--- config.mk ---
export PLATFORM = asap7
export DESIGN_NAME = soc_dma_engine
export DESIGN_NICKNAME = d
export VERILOG_FILES = /design/src/rtl/soc_dma_pkg.sv /design/src/rtl/soc_dma_engine.sv
export SDC_FILE = /design/constraint.sdc
export NUM_CORES = 1
export LEC_CHECK = 0
export BUFFER_PORTS_ARGS = -buffer_cell BUFx2_ASAP7_75t_R
export CAP_MARGIN = 40
export CORE_MARGIN = 0.5
export CORE_UTILIZATION = 57
export CORNER = WC
export CTS_BUF_LIST = BUFx4_ASAP7_75t_R BUFx8_ASAP7_75t_R
export DETAILED_ROUTE_END_ITERATION = 6
export GPL_ROUTABILITY_DRIVEN = 0
export PLACE_DENSITY_LB_ADDON = 0.2
export SYNTH_ARGS = -nofsm -noshare
export SYNTH_HDL_FRONTEND = slang
export SYNTH_SLANG_ARGS = --single-unit
--- constraint.sdc ---
# times in ps, capacitances in fF
create_clock -name clk -period 520 [get_ports clk]
set_input_delay 0 -clock clk [delete_from_list [all_inputs] [get_ports clk]]
set_output_delay 0 -clock clk [all_outputs]
set_load 0.5 [all_outputs]
--- src/rtl/soc_dma_pkg.sv ---
// Shared definitions for the single-channel word-copy DMA engine.
//   dma_state_t     : engine states (IDLE, READ, WRITE, FINISH)
//   DMA_WORD_BYTES  : byte stride between consecutive words
//   DMA_FULL_STROBE : byte-enable pattern used on every write
//   dma_word_align  : clears the byte-offset bits of an address
package soc_dma_pkg;

  typedef enum logic [1:0] {
    IDLE   = 2'd0,
    READ   = 2'd1,
    WRITE  = 2'd2,
    FINISH = 2'd3
  } dma_state_t;

  localparam int unsigned DMA_WORD_BYTES  = 4;
  localparam logic [3:0]  DMA_FULL_STROBE = 4'b1111;

  // The engine only moves whole words, so any byte offset supplied by
  // software is dropped rather than flagged.
  function automatic logic [31:0] dma_word_align(input logic [31:0] addr);
    return addr & ~32'h3;
  endfunction

endpackage

--- src/rtl/soc_dma_engine.sv ---
// Single-channel word-copy DMA master for the SoC memory bus.
// Copies `len` 32-bit words from src_addr to dst_addr in strictly ascending
// order, one read followed by one write per word.
//
// Ports:
//   clk, resn            : clock, asynchronous active-low reset
//   start, abort         : single-cycle control pulses from the SoC controller
//   src_addr, dst_addr   : byte addresses (bits [1:0] ignored)
//   len                  : number of words to copy
//   busy                 : transfer in progress
//   done_irq             : one-cycle pulse on completion or abort
//   aborted              : last transfer ended by abort
//   words_done           : words written in the current/last transfer
//   mem_req/we/addr/wdata/wstrb : bus master request side
//   mem_ready, mem_rdata : bus slave response side
module soc_dma_engine
  import soc_dma_pkg::*;
#(
  parameter int LEN_WIDTH = 16
) (
  input  logic                 clk,
  input  logic                 resn,
  input  logic                 start,
  input  logic                 abort,
  input  logic [31:0]          src_addr,
  input  logic [31:0]          dst_addr,
  input  logic [LEN_WIDTH-1:0] len,
  output logic                 busy,
  output logic                 done_irq,
  output logic                 aborted,
  output logic [LEN_WIDTH-1:0] words_done,
  output logic                 mem_req,
  output logic                 mem_we,
  output logic [31:0]          mem_addr,
  output logic [31:0]          mem_wdata,
  output logic [3:0]           mem_wstrb,
  input  logic                 mem_ready,
  input  logic [31:0]          mem_rdata
);

  localparam logic [LEN_WIDTH-1:0] LEN_ZERO = '0;
  localparam logic [LEN_WIDTH-1:0] LEN_ONE  = LEN_WIDTH'(1);

  dma_state_t           state_reg;
  dma_state_t           state_next;
  logic [31:0]          src_reg;
  logic [31:0]          dst_reg;
  logic [LEN_WIDTH-1:0] remaining_reg;
  logic [LEN_WIDTH-1:0] words_done_reg;
  logic [31:0]          buffer_reg;
  logic                 aborted_reg;
  logic                 abort_pending_reg;

  // An abort arriving in the completion cycle itself must still stop the
  // engine at the end of that access, so the live input is merged with the
  // stored flag when deciding where to go next.
  logic abort_seen;
  assign abort_seen = abort_pending_reg | abort;

  // ---------------------------------------------------------------------
  // State register
  // ---------------------------------------------------------------------
  always_ff @(posedge clk or negedge resn) begin
    if (!resn) begin
      state_reg <= IDLE;
    end else begin
      state_reg <= state_next;
    end
  end

  // ---------------------------------------------------------------------
  // Next-state logic
  // ---------------------------------------------------------------------
  always_comb begin
    state_next = state_reg;
    case (state_reg)
      IDLE: begin
        if (start) begin
          state_next = (len == LEN_ZERO) ? FINISH : READ;
        end
      end
      READ: begin
        if (mem_ready) begin
          state_next = abort_seen ? FINISH : WRITE;
        end
      end
      WRITE: begin
        if (mem_ready) begin
          state_next = ((remaining_reg == LEN_ONE) || abort_seen) ? FINISH : READ;
        end
      end
      FINISH: begin
        state_next = IDLE;
      end
      default: begin
        state_next = IDLE;
      end
    endcase
  end

  // ---------------------------------------------------------------------
  // Datapath: pointers, counters, data buffer and abort bookkeeping
  // ---------------------------------------------------------------------
  always_ff @(posedge clk or negedge resn) begin
    if (!resn) begin
      src_reg           <= '0;
      dst_reg           <= '0;
      remaining_reg     <= '0;
      words_done_reg    <= '0;
      buffer_reg        <= '0;
      aborted_reg       <= 1'b0;
      abort_pending_reg <= 1'b0;
    end else begin
      case (state_reg)
        IDLE: begin
          if (start) begin
            src_reg           <= dma_word_align(src_addr);
            dst_reg           <= dma_word_align(dst_addr);
            remaining_reg     <= len;
            words_done_reg    <= '0;
            aborted_reg       <= 1'b0;
            abort_pending_reg <= 1'b0;
          end
        end
        READ: begin
          abort_pending_reg <= abort_seen;
          if (mem_ready) begin
            buffer_reg <= mem_rdata;
            src_reg    <= src_reg + DMA_WORD_BYTES;
            if (abort_seen) begin
              aborted_reg <= 1'b1;
            end
          end
        end
        WRITE: begin
          abort_pending_reg <= abort_seen;
          if (mem_ready) begin
            dst_reg        <= dst_reg + DMA_WORD_BYTES;
            remaining_reg  <= remaining_reg - LEN_ONE;
            words_done_reg <= words_done_reg + LEN_ONE;
            if (abort_seen) begin
              aborted_reg <= 1'b1;
            end
          end
        end
        FINISH: begin
          abort_pending_reg <= 1'b0;
        end
        default: begin
          abort_pending_reg <= 1'b0;
        end
      endcase
    end
  end

  // ---------------------------------------------------------------------
  // Outputs: decoded from state and registers only, so nothing on the
  // response side (mem_ready/mem_rdata) reaches the request side
  // combinationally and the request stays frozen during wait states.
  // ---------------------------------------------------------------------
  always_comb begin
    busy      = 1'b0;
    done_irq  = 1'b0;
    mem_req   = 1'b0;
    mem_we    = 1'b0;
    mem_addr  = 32'h0;
    mem_wstrb = 4'b0000;
    case (state_reg)
      READ: begin
        busy     = 1'b1;
        mem_req  = 1'b1;
        mem_addr = src_reg;
      end
      WRITE: begin
        busy      = 1'b1;
        mem_req   = 1'b1;
        mem_we    = 1'b1;
        mem_addr  = dst_reg;
        mem_wstrb = DMA_FULL_STROBE;
      end
      FINISH: begin
        busy     = 1'b1;
        done_irq = 1'b1;
      end
      default: begin
        busy = 1'b0;
      end
    endcase
  end

  assign mem_wdata  = buffer_reg;
  assign aborted    = aborted_reg;
  assign words_done = words_done_reg;

endmodule

==> metrics.cfg, run 1 <==
[placed_design]
dp_hpwl_um=2120
placed_cell_area_um2=144
io_buffers=199
dpl.cell_count=1333

[yosys]
syn-cell-area_um2=121
yosysSeqAreaShare=0.401
yosysWarnings=1
synth-seq-cells=128
async_flop_share=1.00
syn_avg_cell_area_um2=0.132
synth_top_cell_by_area=DFFASRHQNx1
synth_top_cell_area_share=0.401
synth_ff_type=DFFASRHQNx1
synth.area.top_cells=DFFASRHQNx1, AO21x1, INVx1
syn_inst=915
synth_cell_types=38

[worst_setup_path]
required_ps=520
critical_path_class=register to output pin
arrival_ps=507
path_max_fanout=21
cp-start-kind=register
crit_path_end_kind=output pin

[power_and_ir_drop]
peakVddDrop_v=0.00386
finalPower_mw=1.56
powerDensity_nw_per_um2=8850
seq_power_share=0.303
pwr-share-clk=0.138
p_comb_frac=0.558
swShare=0.407
p_int_mw=0.923
switching_power_mw=0.635
p_leak_nw=1790

[final_layout]
layout_common_cells=BUFx2, DFFASRHQNx1, TIEHIx1
largest_reg_flops=32
final.fill_count=827
final_area_um2=176
syn_to_final_growth_pct=45.5
final_nets=1739
num_antenna_cells=0
final_common_cell=BUFx2
drive_above_1_share=0.467
stdcell_count=1741

[drt]
routed_wl_um=3790
first_iter_violations=404
via_count=12900
drc_errors=0
wl_per_cell_um=2.18
route.antenna.remaining_nets=0
vias_per_cell=7.38
dr.pass1.iters=5

[timing]
max_freq_mhz=1970
setup_viol=0
setup-tns-final_ps=0
hold_viol=0
worstMarginPinSlew_ps=242
min_period_over_period=0.974
fin_skew_ps=8.55
slew_headroom=0.245
maxSlewViolCount=0
rsz0062_at_grt=false
period_needed_ps=507
whs_ps=7.37

[clocking]
cts_buffers=17
cts_tree=done
clk_latency_ps=117
h-tree-depth=4
cts_sinks=128
clock_tree.buffer_depth=2
clkTransAtPathRegs_ps=25
cts_root_buf=BUFx4

[flow_run]
drv_cap=0

[status]
status=finished clean

[global_route]
grt_pass1_vias=11000
grt_max_degree=74
grt_pass1_wl_um=5370
grt_overflow_total=0
grt_usage=0.170

[die]
pin_count=206
die_y_um=15.6
initial_core_util=0.583
die_w_um=15.6
fp.coreArea_um2=208
die-area_um2=243
rows=53

[worst_hold_path]
hp-class=input pin to register

==> cells in the mapped netlist, types with 3 or more instances <==
cell         count
NAND2x1         24
DFFASRHQNx1    128
INVx1          125
NOR3x1           7
AND4x1          12
AO32x1          25
AOI21x1         16
NOR2x1          59
OR4x1           31
OA21x2          36
BUFx2           70
AO22x1          39
AO21x1         100
OA211x2         10
AND2x2          17
AOI22x1          6
OR3x1           56
OR2x2           12
AND5x1           7
OAI21x1         22
OR5x1           21
AO221x1          7
BUFx3            7
OAI22x1         26
BUFx6f           3
XNOR2x2          6
AND3x1          29
==> layout make-up <==
| class | instances | area [um^2] | share of cell area |
|---|---|---|---|
| clock inverters | 10 | 0.948 | 0.00538 |
| tie cells | 130 | 5.69 | 0.0323 |
| flip-flops and latches | 128 | 48.5 | 0.275 |
| inverters | 125 | 5.53 | 0.0314 |
| clock buffers | 22 | 3.70 | 0.0210 |
| repair buffers | 640 | 47.9 | 0.272 |
| well taps | 106 | 3.09 | 0.0175 |
| multi-input cells | 580 | 60.9 | 0.345 |
==> kinds of logic (layout without fill, tap and decap cells) <==
kind of cell	count (synthesis)	in the layout	share of synthesized area
XOR/XNOR	6	6	0.00795
other	2	130	0.000722
AND/OR/NAND/NOR	279	279	0.220
AO/OA/AOI/OAI	295	295	0.275
buffers and inverters	205	797	0.0960
flip-flops	128	128	0.401
==> per-layer routing <==
| metal | GRT usage | up-vias | wire, um |
|---|---|---|---|
| M1 | - | 4551 | - |
| M2 | 0.389 | 6674 | 1050 |
| M3 | 0.363 | 1432 | 2030 |
| M4 | 0.0372 | 198 | 568 |
| M5 | 0.0403 | 0 | 132 |
| M6 | 0 | 0 | 0 |
| M7 | 0 | - | 0 |
==> final timing paths <==
check / from / end / slack [ps] / depth (start not counted)
max: state_reg[0] / mem_addr[28] / 13 / 5
min: dst_addr[23] / dst_reg[23] / 7 / 5
max reg2reg: state_reg[1] / dst_reg[6] / 19 / 8
min reg2reg: words_done[10] / words_done[10] / 93 / 1
max in group asynchronous: resn / src_reg[22] / 415 / 6
min in group asynchronous: resn / words_done[10] / 8 / 6
==> worst max-delay path, cell delays in order (launching register included) <==
cell and delay (ps):
DFFASRHQNx1 113, INVx2 54, AND2x2 78, BUFx6f 58, AO22x1 48, BUFx2 32
==> power groups by stage <==
stage          clock network (mW)  logic, mW  registers (mW)
5_1_grt                     0.222      0.900           0.479
3_5_place_dp                    0      0.726           0.469
6_report                    0.216      0.871           0.473
3_3_place_gp                    0      0.718           0.467
2_1_floorplan                   0      0.546           0.469
4_1_cts                     0.214      0.820           0.464
==> repair_timing <==
action	CTS	global route
setup endpoints to repair	19	18
hold buffers	276	98
setup buffers	4	0
hold endpoints to repair	192	63
==> through the flow <==
stage / util / setup slack, ps
after global routing: 0.848 / 0.445
after detailed placement: 0.692 / 44.3
after global placement: 0.692 / 50.8
after floorplan: - / 18.5
final: 0.848 / 13.4
after CTS: 0.814 / -5.51
(Power assumes the default switching activity.)
==> run 2: changes to the inputs <==
--- a/config.mk
+++ b/config.mk
@@ -5,10 +5,11 @@
 export SDC_FILE = /design/constraint.sdc
 export NUM_CORES = 1
 export LEC_CHECK = 0
+export ABC_AREA = 1
 export BUFFER_PORTS_ARGS = -buffer_cell BUFx2_ASAP7_75t_R
 export CAP_MARGIN = 40
 export CORE_MARGIN = 0.5
-export CORE_UTILIZATION = 57
+export CORE_UTILIZATION = 58
 export CORNER = WC
 export CTS_BUF_LIST = BUFx4_ASAP7_75t_R BUFx8_ASAP7_75t_R
 export DETAILED_ROUTE_END_ITERATION = 6
==> run 2 against run 1 <==
Sequential share of layout area is 2.7 points lower. Highest routed layer unchanged. Critical path type is now register to register. Combinational power grew 25%. Synthesized cell count rose by 26%. Clock power is 2% lower. Critical path depth grew 5. Power grew 16%. Non-clock buffer count shrank 23. Sequential cell count is the same. Clock-buffer cell count fell by 1. Largest cell class unchanged. Core utilization fell by 3.0 points. Final cell count rose by 14%.
==> metrics.cfg, run 2 <==
[status]
status=finished clean

[drt]
route.antenna.remaining_nets=0
routed_wl_um=3670
m2_length_um=1170
dr.pass1.iters=4
drc_errors=0
via_count=13100
vias_per_cell=6.60
first_iter_violations=257
route.m3.wl_um=1970
wl_m4_um=434
wl_per_cell_um=1.85

[final_layout]
largest_reg_flops=32
layout_common_cells=BUFx2, NOR2x1, NAND2x1
final_nets=1967
stdcell_count=1977
fin_util=0.818
syn_to_final_growth_pct=39.2
drive_above_1_share=0.418
final_common_cell=BUFx2
num_antenna_cells=0
final_area_um2=195

[timing]
slew_headroom=0.254
setup-tns-final_ps=0
whs_ps=1.73
period_needed_ps=511
hold_viol=0
fin_ws_ps=8.98
max_freq_mhz=1960
fin_skew_ps=10.9
maxSlewViolCount=0
rsz0062_at_grt=true
setup_viol=0
worstMarginPinSlew_ps=239
min_period_over_period=0.983

[worst_setup_path]
critical_path_class=register to register
required_ps=606
crit_path_end_kind=register
arrival_ps=597
worstReg2RegEnd=remaining_reg[8]
path_max_fanout=39
regToRegStartpoint=state_reg[1]
regToRegSetupSlack_ps=9
reg2reg_depth=10
cp-start-kind=register

[clocking]
cts_sinks=128
clk_latency_ps=118
h-tree-depth=4
cts_buffers=17
cts_tree=done
cts_root_buf=BUFx4
clock_tree.buffer_depth=2
clkTransAtPathRegs_ps=26

[yosys]
syn_avg_cell_area_um2=0.122
synth_top_cell_by_area=DFFASRHQNx1
synth_cell_types=36
syn_inst=1149
synth_ff_type=DFFASRHQNx1
synth_common_cells=NOR2x1, NAND2x1, INVx1
synth_top_cell_area_share=0.346
yosysWarnings=1
syn-cell-area_um2=140
yosysMostFrequentCell=NOR2x1
async_flop_share=1.00
synth.area.top_cells=DFFASRHQNx1, NOR2x1, NAND2x1
synth-seq-cells=128
yosysSeqAreaShare=0.346

[placed_design]
placed_cell_area_um2=161
dp_hpwl_um=2280
dpl.cell_count=1554
pre_cts_ws_ps=24.3
io_buffers=199

[power_and_ir_drop]
finalPower_mw=1.80
peakVddDrop_v=0.00387
p_leak_nw=1960
powerDensity_nw_per_um2=9250

[global_route]
grt_pass1_vias=11900
grt_overflow_total=0
grt_max_degree=65
grt_pass1_wl_um=5570
grt_usage=0.153

[flow_run]
drv_cap=0

[die]
fp.coreArea_um2=239
die-area_um2=274
rows=57
pin_count=206
initial_core_util=0.587
die_w_um=16.5
die_y_um=16.5

[worst_hold_path]
hp-class=input pin to async pin

[run 2: changes by cell type after synthesis, sizes merged, moves of 21 or more]
cell	delta
OR3	-42
OR4	-28
NAND2	+131
NOR2	+133
AND2	+49
AOI21	+65
OR5	-21
AO32	-24
AO22	-29
[run 2: worst max path at each step]
stage	start	slack, ps	cells after the start	to
5_1_grt	state_reg[1]	-5	10	remaining_reg[8]
6_report	state_reg[1]	9	10	remaining_reg[8]
2_1_floorplan	state_reg[1]	86	8	remaining_reg[5]
3_5_place_dp	state_reg[1]	24	7	aborted
4_1_cts	state_reg[0]	7	5	mem_addr[12]
3_3_place_gp	state_reg[1]	32	7	src_reg[6]
[run 2: kinds of logic (layout without fill, tap and decap cells)]
kind of cell           Yosys count  in the layout  synth area share
other                            2            130          0.000624
XOR/XNOR                        13             13            0.0149
buffers and inverters          208            794            0.0795
AND/OR/NAND/NOR                504            504             0.327
flip-flops                     128            128             0.346
AO/OA/AOI/OAI                  294            294             0.232
[run 2: what timing repair did]
action / 4_1_cts / 5_1_grt
pin swaps: 0 / 0
endpoints found under the hold margin: 165 / 50
setup buffers: 2 / 4
hold buffers: 320 / 65
endpoints found under the setup margin: 24 / 42
[run 2: layout make-up]
class                   count  area [um^2]
clock buffers              21         3.60
fillers                  1063         43.5
clock inverters            11        0.977
multi-input cells         811         80.5
flip-flops and latches    128         48.5
repair buffers            617         46.0
tie cells                 130         5.69
well taps                 114         3.32
inverters                 145         6.49
[run 2: routing by layer]
| metal | up-vias | track usage | part of all wire |
|---|---|---|---|
| M6 | 0 | 0 | 0 |
| M3 | 1048 | 0.331 | 0.54 |
| M2 | 6899 | 0.353 | 0.32 |
| M1 | 4967 | - | - |
| M4 | 136 | 0.0277 | 0.12 |
| M7 | - | 0 | 0 |
| M5 | 0 | 0.0312 | 0.026 |
[run 2: power breakdown]
group          internal (mW)  leakage, nW  switching, mW
logic                  0.531         1570          0.553
registers              0.374          307          0.132
clock network          0.113         83.6         0.0986
[run 2: worst max-delay path: stages, from the launching register on]
cell and delay [ps]:
DFFASRHQNx1 106, INVx3 35, NAND2x2 40, NOR2x1 36, NOR2x2 27, BUFx6f 65
BUFx3 61, AOI22x1 22, BUFx2 41, OAI21x1 12, BUFx2 30
==> run 3: changes to the inputs <==
==> constraint.sdc (replaced) <==
# times in ps, capacitances in fF
create_clock -name clk -period 540 [get_ports clk]
set_input_delay 0 -clock clk [delete_from_list [all_inputs] [get_ports clk]]
set_output_delay 0 -clock clk [all_outputs]
set_load 0.5 [all_outputs]
==> run 3 against run 2 <==
Core utilization up 0.34 points. Sequential power fell by 4%. Via count up 0.81%. Clock power down 8%. Worst hold slack improved by 3.4 ps. Routed wire length increased by 0.87%. Design area up 0.42%. Register-to-register slack improved by 3 ps. Setup slack lost 6.6 ps. Final cell count up 0.35%. Global-route usage rose by 0.21 points. Largest cell class unchanged.
==> metrics.cfg, run 3 (synthesis results as in run 2) <==
[timing]
setup-tns-final_ps=0
fin_skew_ps=11.2
slew_headroom=0.287
whs_ps=5.10
worstMarginPinSlew_ps=228
setup_viol=0
fin_ws_ps=2.33
period_needed_ps=538
hold_viol=0
min_period_over_period=0.996
maxSlewViolCount=0
max_freq_mhz=1860
rsz0062_at_grt=true

[final_layout]
stdcell_count=1984
fin_util=0.821
final_common_cell=BUFx2
final_area_um2=196
final_nets=1974
syn_to_final_growth_pct=39.8
layout_common_cells=BUFx2, NOR2x1, NAND2x1
num_antenna_cells=0
largest_reg_flops=32
drive_above_1_share=0.419

[global_route]
grt_max_degree=65
grt_pass1_wl_um=5660
grt_pass1_vias=12100
grt_overflow_total=0
grt_usage=0.155

[power_and_ir_drop]
finalPower_mw=1.73
powerDensity_nw_per_um2=8830
peakVddDrop_v=0.00424
p_leak_nw=1960

[worst_setup_path]
arrival_ps=538
required_ps=540
crit_path_end_kind=output pin
path_max_fanout=57
slowest_stage=DFFASRHQNx1
crit_chain=INVx3 > NAND2x2 > BUFx10 > NOR2x1 > AO21x1 > BUFx2
crit_buf_inv=3
slowest_delay_ps=107
critical_path_class=register to output pin
cp-start-kind=register
critPathTopFamily=buffers and inverters

[drt]
routed_wl_um=3700
drc_errors=0
via_count=13200
vias_per_cell=6.63
dr.pass1.iters=4
first_iter_violations=315
wl_per_cell_um=1.86
route.antenna.remaining_nets=0

[flow_run]
drv_cap=0

[placed_design]
pre_cts_ws_ps=52.7
dp_hpwl_um=2320
placed_cell_area_um2=161
io_buffers=199
dpl.cell_count=1555

[clocking]
cts_buffers=17
cts_sinks=128
clock_tree.buffer_depth=2
cts_root_buf=BUFx4
clkTransAtPathRegs_ps=26
clk_latency_ps=119
cts_tree=done
h-tree-depth=4

[die]
die_w_um=16.5
die-area_um2=274
rows=57
die_y_um=16.5
pin_count=206
fp.coreArea_um2=239
initial_core_util=0.587

[status]
status=finished clean

[worst_hold_path]
hp-class=input pin to register

-- run 3: changes by cell type in the layout (fill, tap and decap cells not counted), sizes merged --
| cell | delta |
|---|---|
| INV | -1 |
| CKINVDC | +4 |
| BUF | +4 |
-- run 3: layout make-up --
| type | instances | area [um^2] |
|---|---|---|
| Clock buffer | 18 | 3.08 |
| Inverter | 145 | 6.47 |
| Multi-Input combinational cell | 811 | 80.4 |
| Tie cell | 130 | 5.69 |
| Sequential cell | 128 | 48.5 |
| Timing Repair Buffer | 624 | 46.3 |
| Fill cell | 1078 | 42.7 |
| Tap cell | 114 | 3.32 |
| Clock inverter | 14 | 2.10 |
-- run 3: worst register-to-register path: stages (launching register included) --
cell         delay (ps)
DFFASRHQNx1         107
INVx3                37
NAND2x2              37
NOR2x1               36
NOR2x2               52
INVx3                69
BUFx2                66
OA21x2               35
AOI22x1              20
BUFx2                34
-- run 3: path summary, 6_finish.rpt --
kind | from | end | slack [ps] | cells past startpoint
setup / recovery | state_reg[1] | mem_addr[19] | 2 | 6
hold / removal | dst_addr[9] | dst_reg[9] | 5 | 6
setup reg to reg | state_reg[1] | dst_reg[16] | 12 | 9
hold reg to reg | remaining_reg[7] | remaining_reg[7] | 84 | 1
max in group asynchronous | resn | dst_reg[23] | 454 | 6
min in group asynchronous | resn | src_reg[2] | 10 | 6
-- run 3: report_power, final --
part / internal, mW / leakage, nW / total, mW / switching [mW]
logic: 0.509 / 1580 / 1.05 / 0.536
registers: 0.360 / 307 / 0.487 / 0.126
clock network: 0.0970 / 78.1 / 0.195 / 0.0977
total: 0.967 / 1960 / 1.73 / 0.760
-- run 3: routing by layer --
layer / vias up / wire length, um / GRT usage
M7: - / 0 / 0
M2: 6964 / 1200 / 0.356
M4: 130 / 473 / 0.0369
M5: 0 / 68 / 0.0253
M3: 1081 / 1950 / 0.335
M1: 4981 / - / -
M6: 0 / 0 / 0
-- run 3: timing repair --
| action | CTS | global route |
|---|---|---|
| setup buffers | 2 | 0 |
| gates cloned | 0 | 0 |
| endpoints found under the hold margin | 171 | 50 |
| hold buffers | 321 | 74 |
| setup endpoints to repair | 3 | 15 |
